File: src/rtl/pixel_line_gen.sv
// Line timing generator: walks pixel columns, inserts horizontal blanking,
// pulses newLine once per line and asks the frame counter (endFrame) whether
// to run another line or finish the frame. All outputs are registered.
module pixel_line_gen #(
    parameter int LINE_PIXELS = 32,
    parameter int HBLANK      = 4,
    parameter int COL_W       = 6,
    parameter int BLK_W       = 3
) (
    input  logic             clk,
    input  logic             rst_n,     // active-high async reset despite the name
    input  logic             enb,
    input  logic             start,
    input  logic             endFrame,
    output logic             newLine,
    output logic             pixValid,
    output logic [COL_W-1:0] col,
    output logic             busy,
    output logic             frameDone
);

    localparam logic [1:0] S_IDLE   = 2'd0;
    localparam logic [1:0] S_ACTIVE = 2'd1;
    localparam logic [1:0] S_HBLANK = 2'd2;
    localparam logic [1:0] S_CHECK  = 2'd3;

    localparam logic [COL_W-1:0] COL_LAST = COL_W'(LINE_PIXELS - 1);
    localparam logic [BLK_W-1:0] BLK_LAST = BLK_W'(HBLANK - 1);

    logic [1:0]       state, state_nx;
    logic [COL_W-1:0] col_nx;
    logic [BLK_W-1:0] blk, blk_nx;
    logic             done_nx;

    // Next-state and next-counter logic; enb low overrides everything.
    always_comb begin
        state_nx = state;
        col_nx   = col;
        blk_nx   = blk;
        done_nx  = 1'b0;
        if (!enb) begin
            state_nx = S_IDLE;
            col_nx   = '0;
            blk_nx   = '0;
        end else begin
            case (state)
                S_IDLE: begin
                    col_nx = '0;
                    blk_nx = '0;
                    if (start) state_nx = S_ACTIVE;
                end
                S_ACTIVE: begin
                    if (col == COL_LAST) begin
                        state_nx = S_HBLANK;
                        col_nx   = '0;
                        blk_nx   = '0;
                    end else begin
                        col_nx = col + COL_W'(1);
                    end
                end
                S_HBLANK: begin
                    if (blk == BLK_LAST) begin
                        state_nx = S_CHECK;
                        blk_nx   = '0;
                    end else begin
                        blk_nx = blk + BLK_W'(1);
                    end
                end
                default: begin // S_CHECK: endFrame is only meaningful here
                    col_nx = '0;
                    if (endFrame) begin
                        state_nx = S_IDLE;
                        done_nx  = 1'b1;
                    end else begin
                        state_nx = S_ACTIVE;
                    end
                end
            endcase
        end
    end

    // State, counters and Moore outputs registered from the next-state values.
    always_ff @(posedge clk or posedge rst_n) begin
        if (rst_n) begin
            state     <= S_IDLE;
            col       <= '0;
            blk       <= '0;
            pixValid  <= 1'b0;
            newLine   <= 1'b0;
            busy      <= 1'b0;
            frameDone <= 1'b0;
        end else begin
            state     <= state_nx;
            col       <= col_nx;
            blk       <= blk_nx;
            pixValid  <= (state_nx == S_ACTIVE);
            newLine   <= (state_nx == S_HBLANK) && (blk_nx == BLK_LAST);
            busy      <= (state_nx != S_IDLE);
            frameDone <= done_nx;
        end
    end

endmodule

File: config.mk
export PLATFORM = ihp-sg13g2
export DESIGN_NAME = pixel_line_gen
export DESIGN_NICKNAME = d
export VERILOG_FILES = /design/src/rtl/pixel_line_gen.sv
export SDC_FILE = /design/constraint.sdc
export NUM_CORES = 1
export LEC_CHECK = 0
export BUFFER_PORTS_ARGS = -buffer_cell sg13g2_buf_4
export CAP_MARGIN = 20
export CORE_AREA = 20 20 83 86
export CTS_CLUSTER_SIZE = 8
export DETAILED_ROUTE_END_ITERATION = 8
export DIE_AREA = 0 0 103 106
export GPL_TIMING_DRIVEN = 0
export PLACE_DENSITY = 0.63
export SYNTH_ARGS = -nofsm -noshare
export SYNTH_HDL_FRONTEND = slang
export SYNTH_SLANG_ARGS = --single-unit
File: constraint.sdc
create_clock -name clk -period 1.9 [get_ports clk]
set_input_delay 0.285 -clock clk [delete_from_list [all_inputs] [get_ports clk]]
set_output_delay 0.285 -clock clk [all_outputs]
set_load 0.005 [all_outputs]
File: ihp-sg13g2_excerpts/config.mk
# Some lines of ihp-sg13g2/config.mk
# A value set with ?= is a default, which the design's own settings replace.
export DONT_USE_CELLS += \
sg13g2_lgcp_1 \
sg13g2_sighold \
sg13g2_slgcp_1 \
sg13g2_dfrbp_2
export CORE_MARGIN ?= 17.5
export PLACE_DENSITY ?= 0.65
export MIN_ROUTING_LAYER    ?= Metal2
export MAX_ROUTING_LAYER    ?= Metal5
File: ihp-sg13g2_excerpts/tech.lef
# Some lines of ihp-sg13g2/lef/sg13g2_tech.lef
LAYER Metal2
  TYPE ROUTING ;
  DIRECTION VERTICAL ;
  PITCH 0.48 ;
  WIDTH 0.20 ;
END Metal2
LAYER Metal3
  TYPE ROUTING ;
  DIRECTION HORIZONTAL ;
  PITCH 0.42 ;
  WIDTH 0.20 ;
END Metal3
LAYER Metal4
  TYPE ROUTING ;
  DIRECTION VERTICAL ;
  PITCH 0.48 ;
  WIDTH 0.20 ;
END Metal4
LAYER Metal5
  TYPE ROUTING ;
  DIRECTION HORIZONTAL ;
  PITCH 0.42 ;
  WIDTH 0.20 ;
END Metal5
# Some lines of ihp-sg13g2/lef/sg13g2_stdcell.lef
SITE CoreSite
  CLASS CORE ;
  SIZE 0.48 BY 3.78 ;
END CoreSite
File: ihp-sg13g2_excerpts/setRC.tcl
# Some lines of ihp-sg13g2/setRC.tcl
# Resistance in kohm and capacitance in pF, per um of wire. Final timing uses extracted values instead.
set_layer_rc -layer Metal2 -resistance 2.53519E-03 -capacitance 1.69121E-04
set_layer_rc -layer Metal3 -resistance 1.54329E-03 -capacitance 1.82832E-04
set_layer_rc -layer Metal4 -resistance 6.31424E-04 -capacitance 1.66454E-04
set_layer_rc -layer Metal5 -resistance 6.84051E-04 -capacitance 8.57431E-05
set_wire_rc -signal -resistance 2.07259E-03 -capacitance 1.73072E-04
set_wire_rc -clock -resistance 2.48603E-03 -capacitance 1.44812E-04
File: ihp-sg13g2_excerpts/cells.lib
/* Excerpt of the cell library that the flow read, with its values unchanged. It holds, for a
   selection of cell families, the type with the most instances after synthesis of run 1. Some cells
   of the worst setup path after synthesis of run 1 are included. Delay tables are given for some
   arcs of that path. Everything else is left out. */
/* ihp-sg13g2/lib/sg13g2_stdcell_typ_1p20V_25C.lib */
library (sg13g2_stdcell_typ_1p20V_25C) {
  delay_model : table_lookup;
  capacitive_load_unit (1,pf);
  leakage_power_unit : "1pW";
  time_unit : "1ns";
  voltage_unit : "1V";
  nom_temperature : 25;
  nom_voltage : 1.2;
  operating_conditions (sg13g2_stdcell_typ_1p20V_25C) {
    process : 1;
    temperature : 25;
    voltage : 1.2;
  }
  lu_table_template (TIMING_DELAY_7x7ds1) {
    variable_1 : input_net_transition;
    variable_2 : total_output_net_capacitance;
  }
  cell (sg13g2_a21oi_1) {
    area : 9.072;
    cell_leakage_power : 114.477;
    pin (Y) {
      direction : "output";
      function : "!((A1*A2)+B1)";
      timing () {
        related_pin : "A1";
        timing_sense : negative_unate;
        timing_type : combinational;
        cell_fall (TIMING_DELAY_7x7ds1) {
          index_1 ("0.0186, 0.0966, 0.174, 0.3294, 0.6408, 1.263, 2.5074");
          index_2 ("0.001, 0.0234, 0.039, 0.0648, 0.108, 0.18, 0.3");
          values ( \
            "0.0394872, 0.134277, 0.198303, 0.303911, 0.480465, 0.77393, 1.26324", \
            "0.0686326, 0.176287, 0.240891, 0.346468, 0.522885, 0.816986, 1.30587", \
            "0.0868663, 0.213236, 0.281434, 0.38842, 0.564757, 0.85844, 1.34795", \
            "0.112125, 0.271752, 0.351187, 0.467424, 0.647851, 0.941855, 1.43065", \
            "0.147382, 0.359059, 0.459309, 0.598676, 0.801644, 1.10879, 1.59943", \
            "0.194549, 0.483526, 0.615471, 0.796653, 1.04631, 1.40214, 1.92879", \
            "0.256659, 0.649864, 0.832757, 1.07519, 1.40579, 1.85542, 2.48437" \
          );
        }
      }
    }
    pin (A1) {
      direction : "input";
      capacitance : 0.00301392;
    }
    pin (A2) {
      direction : "input";
      capacitance : 0.00304949;
    }
    pin (B1) {
      direction : "input";
      capacitance : 0.00287829;
    }
  }
  cell (sg13g2_and3_2) {
    area : 12.7008;
    pin (X) {
      direction : "output";
      function : "(A*B*C)";
      timing () {
        related_pin : "B";
        timing_sense : positive_unate;
        timing_type : combinational;
        cell_rise (TIMING_DELAY_7x7ds1) {
          index_1 ("0.0186, 0.0966, 0.174, 0.3294, 0.6408, 1.263, 2.5074");
          index_2 ("0.001, 0.0468, 0.078, 0.1296, 0.216, 0.36, 0.6");
          values ( \
            "0.121094, 0.210044, 0.255274, 0.32805, 0.448608, 0.648675, 0.982184", \
            "0.153584, 0.242931, 0.288392, 0.361214, 0.481827, 0.681967, 1.01656", \
            "0.179479, 0.270298, 0.315952, 0.388795, 0.509439, 0.709676, 1.04321", \
            "0.220003, 0.314374, 0.360346, 0.433504, 0.554166, 0.754666, 1.08818", \
            "0.280307, 0.381701, 0.428512, 0.500585, 0.62096, 0.820976, 1.15489", \
            "0.364509, 0.480918, 0.528895, 0.600924, 0.720674, 0.920686, 1.25366", \
            "0.480071, 0.618376, 0.672422, 0.747682, 0.869313, 1.06818, 1.39952" \
          );
        }
      }
    }
    pin (A) {
      direction : "input";
      capacitance : 0.00255446;
    }
    pin (B) {
      direction : "input";
      capacitance : 0.00252396;
    }
    pin (C) {
      direction : "input";
      capacitance : 0.00252784;
    }
  }
  cell (sg13g2_dfrbpq_1) {
    area : 48.9888;
    cell_leakage_power : 510.516;
    pin (Q) {
      direction : "output";
      function : "IQ";
    }
    pin (CLK) {
      direction : "input";
      capacitance : 0.00276968;
    }
    pin (D) {
      direction : "input";
      capacitance : 0.00141962;
    }
    pin (RESET_B) {
      direction : "input";
      capacitance : 0.00508666;
    }
    ff (IQ,IQN) {
      clear : "RESET_B'";
      clocked_on : "CLK";
      next_state : "D";
    }
  }
  cell (sg13g2_nand3_1) {
    area : 9.072;
    cell_leakage_power : 87.1848;
    pin (Y) {
      direction : "output";
      function : "!(A*B*C)";
    }
    pin (A) {
      direction : "input";
      capacitance : 0.00287977;
    }
    pin (B) {
      direction : "input";
      capacitance : 0.00300949;
    }
    pin (C) {
      direction : "input";
      capacitance : 0.00297917;
    }
  }
  cell (sg13g2_nor2_1) {
    area : 7.2576;
    cell_leakage_power : 82.9235;
    pin (Y) {
      direction : "output";
      function : "!(A+B)";
    }
    pin (A) {
      direction : "input";
      capacitance : 0.00304068;
    }
    pin (B) {
      direction : "input";
      capacitance : 0.00291906;
    }
  }
}
# Word level (Yosys, flattened, before mapping)
# Cells that the tools add are included.
# W data, S select, Z words.
[op_classes] add_sub_neg=2 n_eq_ne=8 n_mux=16 n_reduce_logical=4
[op_table] op="$mux W6" n=2
[op_table] op="$pmux W6 S2" n=1
[op_table] op="$mux W3" n=3
[op_table] op="$pmux W3 S3" n=1
[op_table] op="$mux W2" n=4
[op_table] op="$add A6 B1 Y6 const B" n=1
[op_table] op="$eq A3 B2 Y1 const B" n=2
[op_table] op="$eq A6 B5 Y1 const B" n=1
[op_table] op="$pmux W2 S3" n=1
[op_table] op="$eq A2 B1 Y1 const B" n=2
[op_table] op="$eq A2 B2 Y1 const B" n=2
[op_table] op="$mux W1" n=4
[op_table] op="$add A3 B1 Y3 const B" n=1
[op_table] op="$reduce_or A3 Y1" n=1
[op_table] op="$logic_not A2 Y1" n=1
[op_table] op="$ne A2 B2 Y1 const B" n=1
[op_table] op="$reduce_bool A2 Y1" n=1
[op_table] op="$logic_and A1 B1 Y1" n=1
[word_totals] ff_bits=15 inputBits=5 output_inout_bits=10

# Longest topological paths before layout
# Gate-level depths: netlist of run 1.
[depth] word_depth=6 depth_mapped=6

# Least setup slack after synthesis of run 1
# Ideal clock, no wire load.
[synth_path] path_type="reg-to-reg" from="reg col[0]" to="reg blk[1]" setup_time_ps=125 arrival_time_ps=748 required_time_ps=1775 path_slack_ps=1027 path_stages_with_launch=5 path_buffers=0 path_cell_list="dfrbpq_1 -> and4_2 -> and3_2 -> nand3b_1 -> a21oi_1"
[synth_via] elab_chain_cells=4
[synth_rtl] element="start, declared" line_no="17" text="output logic [COL_W-1:0] col,"
[synth_rtl] element="start signal, assigned" line_no="94" text="col <= col_nx;"
[synth_rtl] element="$eq A6 B5 Y1" line_no="53" text="if (col == COL_LAST) begin"
[synth_rtl] element="$mux W3" line_no="53"
[synth_rtl] element="$pmux W3 S3" line_no="46" text="case (state)"
[synth_rtl] element="$mux W3" line_no="41" text="if (!enb) begin"
[synth_rtl] element="named net blk_nx[1]" line_no="32" text="logic [BLK_W-1:0] blk, blk_nx;"
[synth_rtl] element="end signal, assigned" line_no="95" text="blk <= blk_nx;"
[synth_rtl] element="end, declared" line_no="32"
# The timed path passes the listed nets, and every way through them passes these cells.
# A chain may end at the register's enable or synchronous reset.

# Worst setup path after layout of run 1
[layout_path] from="reg state[0]" to="reg col[2]"
[layout_via] elab_chain_cells=3 elab_cells_between_ends=5 cone_classes="eq/ne: 3; mux: 2"
[layout_rtl] element="start, declared" line_no="30" text="logic [1:0] state, state_nx;"
[layout_rtl] element="start signal, assigned" line_no="93" text="state <= state_nx;"
[layout_rtl] element="$eq A2 B2 Y1 / $eq A2 B1 Y1 (equally long branches)" line_no="46"
[layout_rtl] element="$pmux W6 S2" line_no="46"
[layout_rtl] element="$mux W6" line_no="41"
# Several ways; a longest one is shown, not always the timed one.

# Use of the excerpt's cells after synthesis of run 1
[synth_cell_usage] lib_cell="dfrbpq_1" n=15 total_area_um2=734.8
[synth_cell_usage] lib_cell="nor2_1" n=11 total_area_um2=79.8
[synth_cell_usage] lib_cell="a21oi_1" n=9 total_area_um2=81.6
[synth_cell_usage] lib_cell="nand3_1" n=6 total_area_um2=54.4
[synth_cell_usage] lib_cell="and3_2" n=1 total_area_um2=12.7
[synth_cell_usage] lib_cell="types not in the excerpt (19)" n=38 total_area_um2=409.9
[synth_cell_usage] lib_cell="all cells" n=80 total_area_um2=1373.3

# Slew, load and delay along the worst setup path after synthesis of run 1
# Ideal clock, no wire load.
[synth_path_start] path_type="reg-to-reg" launch_clock_arrival_ns=0.0000
[synth_arcs] lib_cell="dfrbpq_1" arc="CLK -> Q" edges="rise -> rise" in_slew_ns=0.0000 load_cap_pF=0.0287 arc_delay_ns=0.2272 t_out_ns=0.2272
[synth_arcs] lib_cell="and4_2" arc="D -> X" edges="rise -> rise" in_slew_ns=0.1244 load_cap_pF=0.0147 arc_delay_ns=0.2343 t_out_ns=0.4615
[synth_arcs] lib_cell="and3_2" arc="B -> X" edges="rise -> rise" in_slew_ns=0.0653 load_cap_pF=0.0123 arc_delay_ns=0.1625 t_out_ns=0.6240
[synth_arcs] lib_cell="nand3b_1" arc="A_N -> Y" edges="rise -> rise" in_slew_ns=0.0519 load_cap_pF=0.0030 arc_delay_ns=0.0749 t_out_ns=0.6990
[synth_arcs] lib_cell="a21oi_1" arc="A1 -> Y" edges="rise -> fall" in_slew_ns=0.0388 load_cap_pF=0.0014 arc_delay_ns=0.0489 t_out_ns=0.7479
[synth_capture] arrival_time_ns=0.7479 required_time_ns=1.7748 path_slack_ns=1.0269

==> results of run 1 <==
[path summary, 6_finish.rpt]
path,from,endpoint,cells past startpoint
min reg2reg,col[5],col[5],2
max in group asynchronous,rst_n,state[0],3
min in group asynchronous,rst_n,col[2],3
min,enb,busy,2
max reg2reg,state[0],col[2],8
max,state[0],col[2],8
[cell families after synthesis]
logic type / count (synthesis) / share of synthesized area, %
DFF: 15 / 53.51
buffers and inverters: 8 / 6.606
AOI/OAI and AO/OA: 21 / 14.92
and+or+nand+nor: 36 / 24.97
[worst reg2reg max path, stage by stage, from the launching register on]
cell and delay (ns):
dfrbpq_1 0.22, buf_16 0.09, buf_1 0.16, nand2b_2 0.09, buf_2 0.10, buf_1 0.13, nor2_1 0.08, nand3_1 0.09
a21oi_1 0.08
[power by group through the flow]
stage / clock network (mW) / registers, mW / logic (mW)
3_5_place_dp: 0 / 0.441 / 0.0487
6_report: 0.124 / 0.435 / 0.0483
2_1_floorplan: 0 / 0.442 / 0.0289
4_1_cts: 0.128 / 0.435 / 0.0489
3_3_place_gp: 0 / 0.442 / 0.0437
5_1_grt: 0.141 / 0.435 / 0.0533
[cells in the final DEF, fill, tap and decap left out]
cell      count
dfrbpq_1     15
buf_4        13
nor2_1       11
a21oi_1       9
buf_2         7
buf_1         7
inv_1         6
o21ai_1       6
nand3_1       6
a22oi_1       4
nor2b_1       3
a21o_1        2
nand2_1       2
nand3b_1      2
and2_1        2
buf_16        1
nand2b_2      1
nand2b_1      1
nor3_1        1
and4_2        1
nor2b_2       1
and3_1        1
and3_2        1
nand4_1       1
nor4_1        1
and4_1        1
[routing by layer]
layer   wire length [um]  vias to the layer above
Metal5                 0                        -
Metal4                34                        0
Metal3              1029                       10
Metal2              1186                      270
Metal1                 -                      344
[area by class of cell]
cell class	count	area share (%)
clock inverters	1	0.3272
inverters	5	1.636
plain buffers	3	3.817
repair buffers	20	14.39
multi-input cells	57	32.93
clock buffers	5	2.726
flip-flops and latches	15	44.17
[flip-flops by register name, summed over array words and instances, names as in the netlist]
signal,flops
blk,3
busy,1
col,6
frameDone,1
newLine,1
pixValid,1
state,2
[stage by stage]
step,cell area (sq um),instances
floorplan,1374,80
global placement,1562,93
detailed placement,1613,100
CTS,1664,106
global route,1664,106
finish,1664,106
==> impl_metrics.ini, run 1 <==
[placement]
pre_cts_ws_ns = 0.7407
gp_congestion = 0.5013
io_buffers = 13
place_hpwl_mm = 1.731

[sta]
maxSlewHeadroom_pct = 90.93
rsz0062_at_grt = false
fanout_violations = 0
maxSlewViolCount = 0
final.setup.tns_ns = 0
fmax_ghz = 0.8646
postLayoutSetupSlackWorst_ns = 0.7434
post-route-period-util_pct = 60.88
period_needed_ns = 1.157
holdWs_ns = 0.2642
setup_viol = 0
hold_viol = 0
worst_pin_slew_ns = 0.2274
clock_skew_ns = 0.007273

[global_route]
grt_pass1_vias = 631
use_metal3_pct = 5.464
antenna_found_initial = 0
grt-busiest-layer = Metal2
metal2_usage_pct = 7.770
grt_pass1_wl_mm = 3.686
use_metal4_pct = 0
gr-total-overflow = 0
track_usage_pct = 3.227
grt_max_degree = 9

[run]
maxCapViolations = 0

[critical_path]
cp_common_cell = buf_1
crit_path_max_fanout = 8
crit_chain = buf_16, buf_1, nand2b_2, buf_2, buf_1, nor2_1, nand3_1, a21oi_1
cp-start-kind = flop
cp_data_required_time_ns = 1.96
endpoint_kind = flop
cp_slowest_cell = dfrbpq_1
regToRegSetupSlack_ns = 0.74
worstPathArrival_ns = 1.22
crit_buf_inv = 4
path_class = flop to flop
slowest_delay_ns = 0.22
crit_family = buffers and inverters

[floorplan]
taps = 0
die_w_um = 103
placementRows = 16
core_area_sq_mm = 0.003774
die_h_um = 106
pin_count = 15
start_util_pct = 36.39
dieArea_sq_mm = 0.01092

[clock_tree]
postCtsHoldBufs = 0
cts_tree = built
cts.sinks = 15
cts_resized = 0
cts_buffers = 5
ctsRootBufferMaster = buf_2
cts_buffer_depth = 2
insertion_delay_ns = 0.18
cts_setup_buffers = 0
htreeDepth = 2
clk_pin_slew_ns = 0.05

[yosys]
avgSynthCellArea_sq_um = 17.17
yosys_warnings = 1
synthesis.nets = 85
ys_seq_area_share_pct = 53.51
synth_seq_cells = 15
yosysMostFrequentCell = dfrbpq_1
synthDistinctLibCells = 24
synth_commonest_cells = dfrbpq_1, nor2_1, a21oi_1, nand3_1, o21ai_1
synth_area_sq_mm = 0.001374
yosysTopAreaCell = dfrbpq_1
synth.area.top_cells = dfrbpq_1, a21oi_1, nor2_1
netlist_instances = 80
ys.flop_type = dfrbpq_1
synth_top_area_share_pct = 53.51

[drt]
avgRoutedWirePerCell_um = 21.24
antenna_left = 0
drtIter0Drc = 27
num_vias = 624
viasPerCell = 5.887
drt-total-wl_mm = 2.251
first_pass_iters = 4
drc = 0

[pwr]
pwr-share-clk_pct = 20.4
p_comb_share_pct = 8.0
power_uw = 607.6
powerDensity_mw_per_mm2 = 365.2
peakVddDrop_mv = 1.279
switching_share_pct = 15.82
p_int_uw = 511.3
pwr-share-seq_pct = 71.6
leakage_nw = 141.2
switchingPower_uw = 96.09

[final_layout]
multiInputGateArea_sq_um = 547.9
nFillCells = 231
area_delta_synth_final_pct = 21.14
final_layout_size_suffix_gt1_share_pct = 23.58
layout.nets = 112
fin_util_pct = 44.09
n_antenna_cell = 0
area.sequential_sq_um = 734.8

[min_path]
hold_class = primary input to flop

[outcome]
outcome = finished clean
Power figures use the tool's default switching activity.
==> run 2, diff against run 1 <==
--- a/config.mk
+++ b/config.mk
@@ -12,7 +12,7 @@
 export DETAILED_ROUTE_END_ITERATION = 8
 export DIE_AREA = 0 0 103 106
 export GPL_TIMING_DRIVEN = 0
-export PLACE_DENSITY = 0.63
+export PLACE_DENSITY = 0.65
 export SYNTH_ARGS = -nofsm -noshare
 export SYNTH_HDL_FRONTEND = slang
 export SYNTH_SLANG_ARGS = --single-unit
==> constraint.sdc (replaced) <==
create_clock -name clk -period 1.05 [get_ports clk]
set_input_delay 0.1575 -clock clk [delete_from_list [all_inputs] [get_ports clk]]
set_output_delay 0.1575 -clock clk [all_outputs]
set_load 0.005 [all_outputs]
==> run 2 against run 1 <==
Against the previous run: design area rose by 0.98%; clock-buffer cell count is the same; largest power group unchanged; sequential power grew 81%; sequential cell count is the same; non-clock buffer count unchanged; global-route usage rose by 0.23 points; die area stayed put; total power is 82% higher; critical path depth down 3; largest cell class unchanged; first-iteration DRC count grew to 2.8 times the previous value.
==> impl_metrics.ini, run 2 (synthesis results as in run 1) <==
[clock_tree]
ctsRootBufferMaster = buf_2
htreeDepth = 2
cts_buffers = 5
cts.sinks = 15
insertion_delay_ns = 0.19
clk_pin_slew_ns = 0.05
cts_buffer_depth = 2
cts_tree = built

[drt]
num_vias = 647
avgRoutedWirePerCell_um = 23.03
drc = 0
drt-total-wl_mm = 2.441
antenna_left = 0
drtIter0Drc = 76
viasPerCell = 6.104
first_pass_iters = 4

[run]
maxCapViolations = 0

[sta]
worst_pin_slew_ns = 0.2328
clock_skew_ns = 0.005968
rsz0062_at_grt = false
fanout_violations = 0
period_needed_ns = 0.9836
maxSlewHeadroom_pct = 90.71
setup_viol = 0
post-route-period-util_pct = 93.67
fmax_ghz = 1.017
hold_viol = 0
maxSlewViolCount = 0

[pwr]
p_comb_share_pct = 8.4
leakage_nw = 141.3
switchingPower_uw = 176.8
pwr-share-seq_pct = 71.2
powerDensity_mw_per_mm2 = 659.1
pwr-share-clk_pct = 20.4
peakVddDrop_mv = 2.358
power_mw = 1.107
p_int_uw = 930.4
switching_share_pct = 15.97

[global_route]
antenna_found_initial = 0
grt_pass1_vias = 625
grt_pass1_wl_mm = 3.909
grt_max_degree = 9
track_usage_pct = 3.458
gr-total-overflow = 0

[critical_path]
endpoint_kind = flop
crit_path_max_fanout = 8
path_class = flop to flop
cp_data_required_time_ns = 1.12
cp-start-kind = flop
worstPathArrival_ns = 1.05

[placement]
io_buffers = 13
gp_congestion = 0.4851
place_hpwl_mm = 1.822

[final_layout]
n_antenna_cell = 0
layout_commonest_cell = buf_4
final_cell_mix = buf_4, dfrbpq_1, nor2_1
area_delta_synth_final_pct = 22.32
reg.largest.list = col x6, blk x3, state x2
final_layout_size_suffix_gt1_share_pct = 26.42
top_register = col
nFillCells = 226
largest_reg_flops = 6
layout.nets = 112
fin_util_pct = 44.52

[floorplan]
placementRows = 16
core_area_sq_mm = 0.003774
die_h_um = 106
start_util_pct = 36.39
pin_count = 15
taps = 0
dieArea_sq_mm = 0.01092
die_w_um = 103

[min_path]
hold_class = primary input to flop

[outcome]
outcome = finished clean
run 2: changes by cell type in the layout (fill, tap and decap cells not counted):
cell,before,now
buf_1,7,5
buf_4,13,15
dfrbpq_1,15,14
dfrbpq_2,0,1
run 2: final timing paths:
check                      slack (ns)   start  cells after the start        to
min in group asynchronous        0.40   rst_n                      3    col[0]
setup / recovery                 0.07  col[0]                      5    blk[1]
max in group asynchronous        0.59   rst_n                      3  state[0]
hold / removal                   0.13     enb                      2      busy
setup reg to reg                 0.07  col[0]                      5    blk[1]
hold reg to reg                  0.30  col[5]                      2    col[5]
run 2: power by group through the flow:
stage / combinational [mW] / clock, mW / sequential, mW
5_1_grt: 0.103 / 0.258 / 0.787
3_3_place_gp: 0.0788 / 0 / 0.800
2_1_floorplan: 0.0522 / 0 / 0.800
6_report: 0.0931 / 0.226 / 0.788
3_5_place_dp: 0.0896 / 0 / 0.798
4_1_cts: 0.0915 / 0.235 / 0.788
run 2: cell type report:
class | instances | area [sq um] | area share, %
flip-flops and latches | 15 | 736.6 | 43.84
clock inverters | 1 | 5.443 | 0.3240
multi-input cells | 57 | 547.9 | 32.61
plain buffers | 2 | 54.43 | 3.240
repair buffers | 21 | 263.1 | 15.66
clock buffers | 5 | 45.36 | 2.700
inverters | 5 | 27.22 | 1.620
run 2: worst max-delay path: stages (launching register included):
cell,delay [ns]
dfrbpq_1,0.19
buf_2,0.12
and4_2,0.23
and3_2,0.18
nand3b_1,0.08
a21oi_1,0.06
run 2: per-layer routing:
metal   GRT usage, %  routed length, um  up-vias
Metal5             0                  0        -
Metal4             0                 59        0
Metal3         4.937               1051       11
Metal2         9.609               1331      291
Metal1             -                  -      345
run 2: what timing repair did:
action | 4_1_cts | 5_1_grt
endpoints found under the setup margin | 6 | 7
endpoints found under the hold margin | 0 | 0
pin swaps | 0 | 2
setup buffers | 0 | 1
hold buffers | 0 | 0
gates resized for setup | 3 | 3
run 2: through the flow:
| stage | instance area, sq um | cells | setup WS (ns) | hold slack (ns) | TNS, ns |
|---|---|---|---|---|---|
| after floorplan | 1374 | 80 | 0.1769 | 0.2625 | 0 |
| after global placement | 1562 | 93 | 0.1084 | 0.2789 | 0 |
| after detailed placement | 1613 | 100 | -0.1105 | 0.2898 | -0.3778 |
| after CTS | 1669 | 106 | 0.009667 | 0.1289 | 0 |
| after global routing | 1680 | 106 | 0.004366 | 0.1212 | 0 |
| final | 1680 | 106 | 0.06643 | 0.1340 | 0 |
==> run 3, diff against run 2 <==
--- a/config.mk
+++ b/config.mk
@@ -12,7 +12,7 @@
 export DETAILED_ROUTE_END_ITERATION = 8
 export DIE_AREA = 0 0 103 106
 export GPL_TIMING_DRIVEN = 0
-export PLACE_DENSITY = 0.65
+export PLACE_DENSITY = 0.66
 export SYNTH_ARGS = -nofsm -noshare
 export SYNTH_HDL_FRONTEND = slang
 export SYNTH_SLANG_ARGS = --single-unit
==> run 3 against run 2 <==
Against the previous run: first-iteration DRC count down 20%; sequential share of layout area down 0.28 points; combinational power up 2.4%; via count down 2.0%; routed wire length down 3.2%; largest cell class unchanged; largest power group unchanged.
==> impl_metrics.ini, run 3 (synthesis results as in run 1) <==
[global_route]
grt_pass1_wl_mm = 3.859
grt_max_degree = 9
gr-total-overflow = 0
antenna_found_initial = 0
track_usage_pct = 3.285
grt_pass1_vias = 626

[final_layout]
multiInputGateArea_sq_um = 553.4
final_layout_size_suffix_gt1_share_pct = 27.36
fin_util_pct = 44.81
top_register = col
layout.nets = 112
reg.largest.list = col x6, blk x3, state x2
n_antenna_cell = 0
area_delta_synth_final_pct = 23.12
layout_commonest_cell = buf_4
final_cell_mix = buf_4, dfrbpq_1, nor2_1
nFillCells = 238
area.sequential_sq_um = 736.6
largest_reg_flops = 6
fin_area_sq_mm = 0.001691

[floorplan]
start_util_pct = 36.39
placementRows = 16
pin_count = 15
die_h_um = 106
taps = 0
dieArea_sq_mm = 0.01092
core_area_sq_mm = 0.003774
die_w_um = 103

[critical_path]
ff2ff_path_depth = 5
worstPathArrival_ns = 1.03
cp-start-kind = flop
reg2reg_to = blk[1]
cp_data_required_time_ns = 1.10
path_class = flop to flop
regToRegSetupSlack_ns = 0.07
crit_path_max_fanout = 8
reg2reg_from = col[0]
critical_path.startpoint = col[0]
endpoint_kind = flop
crit_end = blk[1]

[clock_tree]
cts.sinks = 15
cts_tree = built
clk_pin_slew_ns = 0.05
postCtsHoldBufs = 0
cts_buffers = 5
ctsRootBufferMaster = buf_2
insertion_delay_ns = 0.17
htreeDepth = 2
cts_buffer_depth = 2

[sta]
rsz0062_at_grt = false
hold_viol = 0
postLayoutSetupSlackWorst_ns = 0.07479
period_needed_ns = 0.9752
setup_viol = 0
fanout_violations = 0
fmax_ghz = 1.025
maxSlewViolCount = 0
post-route-period-util_pct = 92.88
maxSlewHeadroom_pct = 91.09
worst_pin_slew_ns = 0.2235
clock_skew_ns = 0.004426

[drt]
viasPerCell = 5.981
avgRoutedWirePerCell_um = 22.29
drt-total-wl_mm = 2.363
first_pass_iters = 3
antenna_left = 0
drc = 0
num_vias = 634
drtIter0Drc = 61

[pwr]
p_comb_share_pct = 8.6
pwr-share-seq_pct = 71.5
p_int_uw = 931.7
powerDensity_mw_per_mm2 = 652.2
peakVddDrop_mv = 2.078
power_mw = 1.103
switchingPower_uw = 171.1
leakage_nw = 137.3
switching_share_pct = 15.52
pwr-share-clk_pct = 19.9

[placement]
io_buffers = 13
place_hpwl_mm = 1.850
dpl-instance-area_sq_mm = 0.001613
pre_cts_ws_ns = -0.1210
gp_congestion = 0.4931

[min_path]
min_path_cells = 2
hold_class = primary input to flop

[outcome]
outcome = finished clean

[run]
maxCapViolations = 0
## run 3: changes by cell type in the layout (fill, tap and decap cells not counted)
cell | previous run | this run
buf_4 | 15 | 16
a21oi_1 | 9 | 8
a21oi_2 | 0 | 1
buf_2 | 7 | 6
## run 3: layout make-up
cell class / count / area share [%]
clock inverter: 1 / 0.3219
clock buffer: 5 / 2.682
buffer: 2 / 3.219
multi-input combinational: 57 / 32.73
timing repair buffer: 21 / 15.88
inverter: 5 / 1.609
sequential: 15 / 43.56
## run 3: per-layer routing
layer | wire length, um | GRT usage, % | vias to the layer above
Metal2 | 1410 | 9.103 | 281
Metal1 | - | - | 347
Metal4 | 25 | 0 | 0
Metal5 | 0 | 0 | -
Metal3 | 926 | 4.707 | 6
## run 3: power by group through the flow
| stage | clock, mW | sequential [mW] | combinational, mW |
|---|---|---|---|
| after floorplan | 0 | 0.800 | 0.0522 |
| after global placement | 0 | 0.800 | 0.0784 |
| after detailed placement | 0 | 0.798 | 0.0899 |
| after CTS | 0.228 | 0.788 | 0.0916 |
| after global routing | 0.246 | 0.788 | 0.105 |
| final | 0.219 | 0.789 | 0.0953 |
## run 3: worst min path at each step
stage / start / to / slack (ns)
floorplan: endFrame / frameDone / 0.26
global placement: col[5] / col[5] / 0.28
detailed placement: col[5] / col[5] / 0.29
CTS: enb / busy / 0.14
global route: endFrame / frameDone / 0.13
finish: enb / busy / 0.15
## run 3: worst max-delay path, cell delays in order, from the launching register on
cell and delay [ns]:
dfrbpq_1 0.20, buf_4 0.12, and4_2 0.22, and3_2 0.18, nand3b_1 0.09, a21oi_1 0.06
## run 3: stage by stage
step	std cells	setup TNS [ns]	hold slack (ns)
2_1_floorplan	80	0	0.2625
3_3_place_gp	93	0	0.2792
3_5_place_dp	100	-0.3798	0.2893
4_1_cts	106	0	0.1381
5_1_grt	106	0	0.1322
6_report	106	0	0.1459
## run 3: timing repair
action | 4_1_cts | 5_1_grt
pin swaps | 0 | 2
resized for setup | 3 | 5
setup endpoints to repair | 6 | 8
endpoints found under the hold margin | 0 | 0
setup buffers | 0 | 1
